`src/rtl/rf_scoreboard_pkg.sv`:
```
// Shared constants and helpers for the register-file issue scoreboard.
package rf_scoreboard_pkg;
   localparam int NREG  = 32;
   localparam int CNT_W = 2;
   localparam int IDX_W = 5;
   localparam logic [IDX_W-1:0] REG_ZERO = 5'd0;

   // Sum of two single-bit strobes as a 0..2 count.
   function automatic logic [1:0] hit2(input logic a, input logic b);
      return {1'b0, a} + {1'b0, b};
   endfunction
endpackage

```
`src/rtl/rf_scoreboard_entry.sv`:
```
// Per-register pending-writer counter: nets issues against writebacks, clamps at 0.
module sb_entry #(
   parameter int CNT_W = 2
) (
   input  logic             clk,
   input  logic             rstn,
   input  logic             clr,
   input  logic [1:0]       inc,
   input  logic [1:0]       dec,
   output logic [CNT_W-1:0] cnt,
   output logic             ready_now,
   output logic             busy,
   output logic             underflow
);
   localparam int SW = CNT_W + 2;
   localparam logic [SW-1:0] MAX_W = SW'((1 << CNT_W) - 1);

   logic [CNT_W-1:0] cnt_q, cnt_d;
   logic [SW-1:0]    sum, diff;

   always_comb begin
      sum       = SW'(cnt_q) + SW'(inc);
      diff      = '0;
      cnt_d     = cnt_q;
      underflow = 1'b0;
      if (clr) begin
         cnt_d = '0;
      end else if (sum < SW'(dec)) begin
         cnt_d     = '0;
         underflow = 1'b1;
      end else begin
         diff  = sum - SW'(dec);
         cnt_d = (diff > MAX_W) ? MAX_W[CNT_W-1:0] : diff[CNT_W-1:0];
      end
   end

   always_ff @(posedge clk) begin
      if (!rstn) begin
         cnt_q <= '0;
         busy  <= 1'b0;
      end else begin
         cnt_q <= cnt_d;
         busy  <= |cnt_d;
      end
   end

   // A writeback retiring the last pending writer this cycle counts as ready (RF bypass).
   assign ready_now = (SW'(cnt_q) <= SW'(dec));
   assign cnt       = cnt_q;
endmodule

```
`src/rtl/rf_scoreboard.sv`:
```
// Dual-issue RAW/saturation hazard scoreboard for the register-file read stage.
module rf_scoreboard
   import rf_scoreboard_pkg::*;
#(
   parameter int NREG_P  = NREG,
   parameter int CNT_W_P = CNT_W
) (
   input  logic             clk,
   input  logic             rstn,
   input  logic             flush,
   input  logic             stall_in,
   input  logic             iss0_valid,
   input  logic [IDX_W-1:0] iss0_rj,
   input  logic [IDX_W-1:0] iss0_rk,
   input  logic [IDX_W-1:0] iss0_rd,
   input  logic             iss0_use_rj,
   input  logic             iss0_use_rk,
   input  logic             iss0_we,
   input  logic             iss1_valid,
   input  logic [IDX_W-1:0] iss1_rj,
   input  logic [IDX_W-1:0] iss1_rk,
   input  logic [IDX_W-1:0] iss1_rd,
   input  logic             iss1_use_rj,
   input  logic             iss1_use_rk,
   input  logic             iss1_we,
   input  logic             wb0_en,
   input  logic [IDX_W-1:0] wb0_addr,
   input  logic             wb1_en,
   input  logic [IDX_W-1:0] wb1_addr,
   output logic             grant0,
   output logic             grant1,
   output logic [NREG_P-1:0] busy,
   output logic [31:0]      stall_cycles,
   output logic             underflow_err
);
   localparam int LIM = (1 << CNT_W_P) - 1;

   logic [NREG_P-1:0][CNT_W_P-1:0] cnt;
   logic [NREG_P-1:0][1:0]         dec;
   logic [NREG_P-1:1][1:0]         inc;
   logic [NREG_P-1:0]              ready;
   logic [NREG_P-1:0]              uf;
   int                             eff0, eff1;
   logic                           src0_ok, src1_ok, raw01;

   assign cnt[0]   = '0;
   assign ready[0] = 1'b1;
   assign busy[0]  = 1'b0;
   assign uf[0]    = 1'b0;

   for (genvar r = 0; r < NREG_P; r++) begin : g_dec
      assign dec[r] = hit2(wb0_en && (wb0_addr == IDX_W'(r)), wb1_en && (wb1_addr == IDX_W'(r)));
   end

   for (genvar r = 1; r < NREG_P; r++) begin : g_ent
      assign inc[r] = hit2(grant0 && iss0_we && (iss0_rd == IDX_W'(r)),
                           grant1 && iss1_we && (iss1_rd == IDX_W'(r)));
      sb_entry #(.CNT_W(CNT_W_P)) u_ent (
         .clk       (clk),
         .rstn      (rstn),
         .clr       (flush),
         .inc       (inc[r]),
         .dec       (dec[r]),
         .cnt       (cnt[r]),
         .ready_now (ready[r]),
         .busy      (busy[r]),
         .underflow (uf[r])
      );
   end

   always_comb begin
      eff0    = int'(cnt[iss0_rd]) - int'(dec[iss0_rd]) + 1;
      eff1    = int'(cnt[iss1_rd]) - int'(dec[iss1_rd]) + 1
              + ((iss0_we && (iss0_rd == iss1_rd)) ? 1 : 0);
      src0_ok = (!iss0_use_rj || ready[iss0_rj]) && (!iss0_use_rk || ready[iss0_rk]);
      src1_ok = (!iss1_use_rj || ready[iss1_rj]) && (!iss1_use_rk || ready[iss1_rk]);
      // Slot 1 cannot see slot 0's result in the same read stage.
      raw01   = iss0_we && (iss0_rd != REG_ZERO) &&
                ((iss1_use_rj && (iss1_rj == iss0_rd)) || (iss1_use_rk && (iss1_rk == iss0_rd)));
      grant0  = rstn && !flush && !stall_in && iss0_valid && src0_ok &&
                (!(iss0_we && (iss0_rd != REG_ZERO)) || (eff0 <= LIM));
      grant1  = grant0 && iss1_valid && src1_ok && !raw01 &&
                (!(iss1_we && (iss1_rd != REG_ZERO)) || (eff1 <= LIM));
   end

   always_ff @(posedge clk) begin
      if (!rstn) begin
         stall_cycles  <= '0;
         underflow_err <= 1'b0;
      end else begin
         if (iss0_valid && !grant0) stall_cycles <= stall_cycles + 32'd1;
         if (|uf) underflow_err <= 1'b1;
      end
   end
endmodule

```
`config.mk`:
```
export PLATFORM = asap7
export DESIGN_NAME = rf_scoreboard
export DESIGN_NICKNAME = d
export VERILOG_FILES = /design/src/rtl/rf_scoreboard_pkg.sv /design/src/rtl/rf_scoreboard_entry.sv /design/src/rtl/rf_scoreboard.sv
export SDC_FILE = /design/constraint.sdc
export NUM_CORES = 1
export LEC_CHECK = 0
export ABC_AREA = 1
export ABC_CLOCK_PERIOD_IN_PS = 960
export BUFFER_PORTS_ARGS = -buffer_cell BUFx3_ASAP7_75t_R
export CAP_MARGIN = 0
export CORE_MARGIN = 1
export CORE_UTILIZATION = 55
export CORNER = TC
export CTS_CLUSTER_SIZE = 40
export DETAILED_ROUTE_END_ITERATION = 7
export HOLD_SLACK_MARGIN = 8.0
export MAX_ROUTING_LAYER = M5
export PLACE_DENSITY = 0.76
export SLEW_MARGIN = 20
export SYNTH_ARGS = -nofsm -noshare
export SYNTH_HDL_FRONTEND = slang
export SYNTH_SLANG_ARGS = --single-unit
```
`constraint.sdc`:
```
# times in ps, capacitances in fF
create_clock -name clk -period 960 [get_ports clk]
set_clock_uncertainty 10 [all_clocks]
set_input_delay 48 -clock clk [delete_from_list [all_inputs] [get_ports clk]]
set_output_delay 48 -clock clk [all_outputs]
set_load 10 [all_outputs]
```
==> impl_metrics.py, run 1 <==
metrics = {
    "run_status": {
        "status": "finished, final reports clean",
    },
    "pwr": {
        "vdd_drop_max_v": 0.00112,
        "p_seq_share_pct": 34.0,
        "swShare_pct": 35.0,
        "internal_power_uw": 308,
        "p_leak_uw": 0.223,
        "p_sw_uw": 166,
        "clockPowerShare_pct": 38.9,
        "p_per_area_nw_per_um2": 1910,
        "finalPower_uw": 474,
        "combPwrFrac_pct": 27.1,
    },
    "clocking": {
        "h-tree-depth": 4,
        "clock_sinks": 126,
        "cts_tree": "done",
        "clock_latency_ps": 98,
        "cts_max_path_buffers": 2,
        "clkTransAtPathRegs_ps": 17,
        "cts_buffers": 17,
        "root_buffer": "BUFx4",
        "cts.repair.resized": 0,
    },
    "layout": {
        "syn_to_final_growth_pct": 5.86,
        "fill_cells": 2323,
        "multi_input_area_sq_um": 172,
        "diodes": 0,
        "mostFrequentLayoutCell": "INVx1",
        "final_cell_count_no_fill": 2268,
        "regArea_sq_um": 36.7,
        "final_cell_mix": "INVx1 (340), NOR2x1 (258), OAI21x1 (167)",
        "fin_nets": 2220,
        "drive_gt1_share_pct": 23.3,
    },
    "detailed_routing": {
        "drt-m2-wl_um": 2100,
        "via_per_inst": 8.18,
        "vias": 18600,
        "drcViolationCount": 0,
        "wire_per_inst_um": 2.96,
        "routed_wl_um": 6720,
        "firstDrtPassIters": 6,
        "drtIter0Drc": 450,
        "m4WireLength_um": 1140,
        "final_antenna_net_count": 0,
        "wl_m3_um": 3170,
    },
    "synthesis": {
        "yosysWarnings": 1,
        "synthAdderAreaFrac_pct": 5.48,
        "synth-seq-area-share_pct": 15.7,
        "avgSynthCellArea_sq_um": 0.114,
        "synth_cell_types": 43,
        "syn-cell-area_sq_um": 235,
        "ys_seq_elements": 126,
        "async_flop_share_pct": 0,
        "synth_compound_area_share_pct": 27.2,
        "syn-num-nets": 2173,
        "synth_comb_area_leader": "simple AND/OR/NAND/NOR gates",
        "synth_xor_area_share_pct": 5.47,
        "synthSimpleGateAreaFrac_pct": 35.2,
        "ys.flop_type": "DFFHQNx1",
        "synth_cells": 2056,
    },
    "global_routing": {
        "grt_first_pass_wirelength_um": 9820,
        "grt_start_max_net_pins": 30,
        "grt_pass1_vias": 16800,
        "grtUsageTotal_pct": 20.7,
        "overflow": 0,
    },
    "critical_path": {
        "crit_path_start": "wb1_en",
        "reg2reg_depth": 26,
        "critPathLaunchType": "primary input",
        "path_max_fanout": 17,
        "end_kind": "register",
        "cp_slowest_cell": "FAx1",
        "path_class": "primary input to register",
        "slowest_delay_ps": 71,
        "required_ps": 1033,
        "reg2reg_from": "g_ent[17].u_ent.cnt[0]",
        "worstPathArrival_ps": 899,
    },
    "hold_path": {
        "hold_path_startpoint": "rstn",
        "whs_path_depth": 4,
        "hold_class": "primary input to register",
    },
    "timing": {
        "max_freq_mhz": 1210,
        "relSlewSlack_pct": 43.0,
        "worst_pin_slew_ps": 182,
        "min_period_over_period_pct": 86.1,
        "setup_tns_ps": 0,
        "drv_slew": 0,
        "grt_setup_unrepaired": "no",
        "setup_violations": 0,
        "hold_viol_final": 0,
        "hold_slack_ps": 13.8,
        "min_period_ps": 827,
    },
    "floorplanning": {
        "start_util_pct": 55.6,
        "coreArea_sq_um": 422,
        "die_width_um": 22.7,
        "die_h_um": 22.7,
        "die-area_sq_um": 513,
        "pin_count": 121,
        "rows": 76,
    },
    "flow_run": {
        "cap_viol_max_count": 0,
    },
    "place": {
        "place_inst": 2231,
        "dp.final_hpwl_um": 5460,
        "io_buffers": 119,
        "place.gp.congestion": 0.845,
    },
}
==> area by class of cell <==
class	count	share of cell area (%)
multi-input cells	1456	69.3
flip-flops and latches	126	14.8
inverters	354	6.33
repair buffers	147	5.20
clock buffers	22	1.87
well taps	152	1.79
clock inverters	10	0.675
tie cells	1	0.0176
==> cells in the mapped netlist, types with 54 or more instances <==
cell type | instances | area, sq um
DFFHQNx1 | 126 | 36.7
XOR2x2 | 54 | 8.66
OAI21x1 | 167 | 19.5
INVx1 | 340 | 14.9
AO22x1 | 54 | 7.09
FAx1 | 63 | 12.9
NAND3x1 | 68 | 10.9
BUFx2 | 93 | 6.78
NAND2x1 | 132 | 11.5
AOI21x1 | 161 | 18.8
NOR2x1 | 258 | 22.6
AND2x2 | 93 | 8.14
AND3x1 | 69 | 6.04
==> through the flow <==
stage               setup WS, ps  util (%)  area, sq um
floorplan                    189         -          235
global placement            76.0      57.2          242
detailed placement          58.2      57.2          242
CTS                          144      58.8          248
global route                 106      58.8          248
finish                       133      58.8          248
==> layer usage <==
metal  share of wire [%]  vias up  track usage [%]
M2                    31    10000             33.7
M6                     0        0                -
M1                     -     6600                -
M7                     0        -                -
M3                    47     1686             31.2
M4                    17      239             8.06
M5                   4.6        0             5.05
==> what timing repair did <==
item                       4_1_cts  5_1_grt
hold buffers                     5        0
setup endpoints to repair        0        0
hold endpoints to repair        27        0
setup buffers                    0        0
==> worst max-delay path: cells and delay by family <==
family | cells | cell delay [ps]
AND/OR/NAND/NOR | 9 | 320
AO/OA/AOI/OAI | 9 | 214
buffers and inverters | 7 | 154
adder cells (fa/ha/maj) | 3 | 137
==> power groups by stage <==
stage / Combinational, uW / Clock [uW] / Sequential (uW)
after floorplan: 106 / 0 / 166
after global placement: 125 / 0 / 167
after detailed placement: 126 / 0 / 167
after CTS: 127 / 187 / 161
after global routing: 132 / 193 / 161
final: 128 / 185 / 161
==> logic make-up (layout without fill, tap and decap cells) <==
group           count (synthesis)  in the layout
compound gates                543            543
xor+xnor                       80             80
fa+ha+maj                      63             63
buf+inv                       473            533
flops                         126            126
other cells                     1              1
simple gates                  770            770
==> registers in the layout (all words and copies together), names as in the netlist <==
signal	cells
g_ent.u_ent.busy	31
g_ent.u_ent.cnt	62
stall_cycles	32
underflow_err	1
==> path summary, 6_finish.rpt <==
check / to / slack, ps
max: underflow_err / 133
min: stall_cycles[31] / 14
max reg2reg: underflow_err / 137
min reg2reg: stall_cycles[8] / 48
(Power assumes the default switching activity.)
==> inputs of run 2 (changes only) <==
Settings changed: RECOVER_POWER set to 50.
==> run 2 against run 1 <==
Net effect:
- global-route usage stayed put
- critical path depth stayed put
- core utilization is 0.24 points lower
- clock-buffer cell count stayed put
- die area stayed put
- fmax is 3.3% lower
- critical path type unchanged
- critical endpoint unchanged
- largest cell class unchanged
- largest power group unchanged
==> impl_metrics.py, run 2 (same netlist as run 1, synthesis figures left out) <==
metrics = {
    "run_status": {
        "status": "finished, final reports clean",
    },
    "clocking": {
        "h-tree-depth": 4,
        "clkTransAtPathRegs_ps": 17,
        "cts_max_path_buffers": 2,
        "root_buffer": "BUFx4",
        "clock_latency_ps": 98,
        "postCtsHoldBufs": 5,
        "cts.repair.resized": 0,
        "postCtsSetupRepairBufs": 0,
        "cts_tree": "done",
        "clock_sinks": 126,
        "cts_buffers": 17,
    },
    "detailed_routing": {
        "via_per_inst": 8.16,
        "drtIter0Drc": 462,
        "vias": 18500,
        "final_antenna_net_count": 0,
        "drt-m2-wl_um": 2070,
        "firstDrtPassIters": 4,
        "routed_wl_um": 6720,
        "drcViolationCount": 0,
        "m4WireLength_um": 1180,
        "wl_m3_um": 3140,
        "wire_per_inst_um": 2.96,
    },
    "pwr": {
        "vdd_drop_max_v": 0.00112,
        "p_leak_uw": 0.219,
        "p_per_area_nw_per_um2": 1910,
    },
    "critical_path": {
        "reg2reg_depth": 26,
        "crit_path_start": "wb0_en",
        "critPathLaunchType": "primary input",
        "reg2reg_from": "g_ent[28].u_ent.cnt[0]",
        "rr_endpoint": "underflow_err",
        "end_kind": "register",
        "required_ps": 1033,
        "worstPathArrival_ps": 928,
        "slowest_delay_ps": 72,
        "cpLargestDelayFamily": "simple AND/OR/NAND/NOR gates",
        "cp_slowest_cell": "FAx1",
        "path_class": "primary input to register",
        "crit_buf_inv": 7,
        "path_max_fanout": 17,
        "regToRegSetupSlack_ps": 109,
    },
    "place": {
        "io_buffers": 119,
        "dp.final_hpwl_um": 5460,
        "place_inst": 2231,
        "place.gp.congestion": 0.845,
    },
    "timing": {
        "min_period_ps": 855,
        "grt_setup_unrepaired": "no",
        "max_freq_mhz": 1170,
        "drv_slew": 0,
        "relSlewSlack_pct": 43.3,
        "worst_pin_slew_ps": 181,
        "setup_violations": 0,
        "hold_viol_final": 0,
        "setup_tns_ps": 0,
        "min_period_over_period_pct": 89.1,
    },
    "layout": {
        "mostFrequentLayoutCell": "INVx1",
        "diodes": 0,
        "drive_gt1_share_pct": 23.3,
        "fin_nets": 2220,
        "syn_to_final_growth_pct": 5.43,
        "largest_reg_flops": 62,
        "final_cell_mix": "INVx1 (340), NOR2x1 (259), OAI21x1 (167)",
        "final_cell_count_no_fill": 2268,
        "fill_cells": 2353,
    },
    "global_routing": {
        "overflow": 0,
        "grtUsageTotal_pct": 20.7,
        "grt_pass1_vias": 16800,
        "grt_first_pass_wirelength_um": 9820,
        "grt_start_max_net_pins": 30,
    },
    "floorplanning": {
        "start_util_pct": 55.6,
        "pin_count": 121,
        "rows": 76,
        "die_h_um": 22.7,
        "die-area_sq_um": 513,
        "coreArea_sq_um": 422,
        "die_width_um": 22.7,
    },
    "hold_path": {
        "hold_path_startpoint": "rstn",
        "hold_class": "primary input to register",
        "whs_path_depth": 4,
        "hold-path-endpoint": "stall_cycles[31]",
    },
    "flow_run": {
        "cap_viol_max_count": 0,
    },
}
-- run 2: cell count changes in the layout (fill, tap and decap cells not counted) --
cell    before  now
BUFx2        6   71
BUFx3      140   75
NOR2x1     258  259
NOR2x2      36   35
-- run 2: worst max path at each step --
stage	depth (start not counted)	to
after floorplan	27	underflow_err
after global placement	27	underflow_err
after detailed placement	28	underflow_err
after CTS	26	underflow_err
after global routing	26	underflow_err
final	28	underflow_err
-- run 2: cell type report --
class,instances,area [sq um],area share [%]
Tie cell,1,0.0437,0.0177
Inverter,354,15.7,6.36
Clock inverter,10,1.68,0.678
Sequential cell,126,36.7,14.9
Tap cell,152,4.43,1.79
Multi-Input combinational cell,1456,172,69.6
Clock buffer,22,4.64,1.88
Timing Repair Buffer,147,12.0,4.84
-- run 2: power breakdown --
| group | leakage [uW] | internal (uW) | switching (uW) |
|---|---|---|---|
| Combinational | 0.183 | 40.3 | 87.1 |
| Clock | 0.00830 | 108 | 77.0 |
| Sequential | 0.0277 | 159 | 1.92 |
| Total | 0.219 | 307 | 166 |
-- run 2: through the flow --
step	hold WS [ps]	util (%)	worst slack [ps]	power, uW	instance area, sq um
2_1_floorplan	41.9	-	189	272	235
4_1_cts	10.7	58.8	144	474	248
3_5_place_dp	48.4	57.2	58.2	292	242
6_report	13.6	58.6	105	473	247
3_3_place_gp	47.4	57.2	76.0	291	242
5_1_grt	10.1	58.6	79.7	485	247
-- run 2: worst register-to-register path, stage by stage, from the launching register on --
cell and delay (ps):
DFFHQNx1 63, INVx1 30, AO22x1 38, OAI21x1 15, AND3x1 32, NAND2x1 11
INVx1 9, AO21x1 22, INVx1 14, AOI21x1 22, FAx1 40, AND3x1 33
OAI21x1 20, INVx2 14, NOR2x1 46, INVx3 36, NOR2x2 35, BUFx6f 46
NAND3x2 45, FAx1 24, INVx1 19, FAx1 72, AOI21x1 30, OR4x1 47
OR4x1 43, OAI21x1 15, AOI21x1 11
-- run 2: routing by layer --
| metal | share of wire, % | vias to the layer above | global-route usage [%] |
|---|---|---|---|
| M2 | 31 | 9995 | 33.7 |
| M1 | - | 6600 | - |
| M5 | 4.8 | 0 | 5.05 |
| M4 | 18 | 247 | 8.06 |
| M3 | 47 | 1663 | 31.2 |
| M7 | 0 | - | - |
| M6 | 0 | 0 | - |
==> inputs of run 3 (changes only) <==
==> constraint.sdc (replaced) <==
# times in ps, capacitances in fF
create_clock -name clk -period 960 [get_ports clk]
set_clock_uncertainty 10 [all_clocks]
set_input_delay 96 -clock clk [delete_from_list [all_inputs] [get_ports clk]]
set_output_delay 96 -clock clk [all_outputs]
set_load 10 [all_outputs]
==> run 3 against run 2 <==
Net effect:
- fmax down 6.3%
- critical path depth increased by 2
- via count increased by 0.98%
- largest cell class unchanged
==> impl_metrics.py, run 3 (same netlist as run 1, synthesis figures left out) <==
metrics = {
    "flow_run": {
        "cap_viol_max_count": 0,
    },
    "critical_path": {
        "reg2reg_depth": 26,
        "required_ps": 1027,
        "reg2reg_from": "g_ent[16].u_ent.cnt[0]",
        "worstPathArrival_ps": 980,
        "cpMostUsedCell": "NOR2x1",
        "path_class": "primary input to register",
        "regToRegSetupSlack_ps": 150,
        "rr_endpoint": "underflow_err",
        "end_kind": "register",
        "path_max_fanout": 11,
        "slowest_delay_ps": 68,
        "critPathLaunchType": "primary input",
        "cp_slowest_cell": "FAx1",
    },
    "pwr": {
        "p_sw_uw": 167,
        "internal_power_uw": 293,
        "finalPower_uw": 460,
        "swShare_pct": 36.3,
        "clockPowerShare_pct": 37.3,
        "combPwrFrac_pct": 27.7,
        "p_seq_share_pct": 35.0,
        "p_leak_uw": 0.218,
        "p_per_area_nw_per_um2": 1870,
        "vdd_drop_max_v": 0.00134,
    },
    "hold_path": {
        "whs_path_depth": 3,
        "hold-path-endpoint": "stall_cycles[29]",
        "hold_path_startpoint": "rstn",
        "hold_class": "primary input to register",
    },
    "clocking": {
        "postCtsSetupRepairBufs": 0,
        "clock_sinks": 126,
        "cts_tree": "done",
        "root_buffer": "BUFx4",
        "cts.repair.resized": 0,
        "h-tree-depth": 4,
        "clock_latency_ps": 93,
        "postCtsHoldBufs": 0,
        "cts_buffers": 17,
        "clkTransAtPathRegs_ps": 16,
        "cts_max_path_buffers": 2,
    },
    "global_routing": {
        "grtUsageTotal_pct": 20.9,
        "grt_first_pass_wirelength_um": 9890,
        "grt_start_max_net_pins": 30,
        "overflow": 0,
        "grt_pass1_vias": 16500,
    },
    "timing": {
        "min_period_ps": 913,
        "drv_slew": 0,
        "setup_tns_ps": 0,
        "worst_pin_slew_ps": 221,
        "hold_slack_ps": 45.9,
        "grt_setup_unrepaired": "no",
        "setup_violations": 0,
        "max_freq_mhz": 1100,
        "min_period_over_period_pct": 95.1,
        "relSlewSlack_pct": 30.9,
        "hold_viol_final": 0,
    },
    "floorplanning": {
        "die_h_um": 22.7,
        "die_width_um": 22.7,
        "die-area_sq_um": 513,
        "start_util_pct": 55.6,
        "coreArea_sq_um": 422,
        "rows": 76,
        "pin_count": 121,
    },
    "detailed_routing": {
        "routed_wl_um": 6770,
        "wire_per_inst_um": 2.99,
        "via_per_inst": 8.25,
        "final_antenna_net_count": 0,
        "vias": 18700,
        "drcViolationCount": 0,
        "firstDrtPassIters": 4,
        "drtIter0Drc": 390,
    },
    "place": {
        "io_buffers": 119,
        "place.gp.congestion": 0.863,
        "dp.final_hpwl_um": 5490,
        "placed_area_sq_um": 242,
    },
    "layout": {
        "fin_nets": 2217,
        "diodes": 0,
        "final_area_sq_um": 247,
        "drive_gt1_share_pct": 23.1,
        "final_cell_mix": "INVx1 (341), NOR2x1 (259), OAI21x1 (167)",
        "mostFrequentLayoutCell": "INVx1",
        "syn_to_final_growth_pct": 5.15,
        "largest_reg_flops": 62,
        "utilization_pct": 58.4,
    },
    "run_status": {
        "status": "finished, final reports clean",
    },
}
-- run 3: cell types whose count changed in the layout (fill, tap and decap cells not counted), sizes merged --
cell	before	now
BUF	169	164
INV	361	363
-- run 3: how the worst max path moves through the flow --
| stage | start | to |
|---|---|---|
| final | wb1_en | underflow_err |
| after global placement | wb1_en | underflow_err |
| after floorplan | iss0_rd[1] | underflow_err |
| after CTS | wb1_en | underflow_err |
| after global routing | wb1_en | underflow_err |
| after detailed placement | wb1_en | underflow_err |
-- run 3: power by group through the flow --
stage / logic, uW / clock network (uW) / registers, uW
2_1_floorplan: 106 / 0 / 166
3_3_place_gp: 125 / 0 / 167
3_5_place_dp: 126 / 0 / 167
4_1_cts: 126 / 173 / 161
5_1_grt: 131 / 180 / 161
6_report: 127 / 172 / 161
-- run 3: through the flow --
step           std cells  worst slack, ps
6_report            2265             47.1
4_1_cts             2265             96.0
3_3_place_gp        2233             25.3
5_1_grt             2265             31.8
3_5_place_dp        2233             5.51
2_1_floorplan       2056              141
-- run 3: final cells by class --
cell class                      instances  area [sq um]
Clock buffer                           20          3.99
Clock inverter                         12          1.84
Fill cell                            2253           176
Inverter                              354          15.7
Multi-Input combinational cell       1456           172
Sequential cell                       126          36.7
Tap cell                              152          4.43
Tie cell                                1        0.0437
Timing Repair Buffer                  144          11.8
-- run 3: worst max-delay path, delay by kind of cell --
| family | cells | cell delay [ps] |
|---|---|---|
| buffers and inverters | 7 | 180 |
| adder cells (fa/ha/maj) | 3 | 137 |
| AND/OR/NAND/NOR | 14 | 432 |
| AO/OA/AOI/OAI | 6 | 108 |
-- run 3: routing by layer --
| metal | vias up | share of wire [%] | global-route usage (%) | wire length [um] |
|---|---|---|---|---|
| M7 | - | 0 | - | 0 |
| M4 | 202 | 17 | 6.76 | 1160 |
| M6 | 0 | 0 | - | 0 |
| M3 | 1826 | 48 | 32.7 | 3270 |
| M1 | 6595 | - | - | - |
| M2 | 10100 | 31 | 35.1 | 2120 |
| M5 | 0 | 3.2 | 3.42 | 217 |
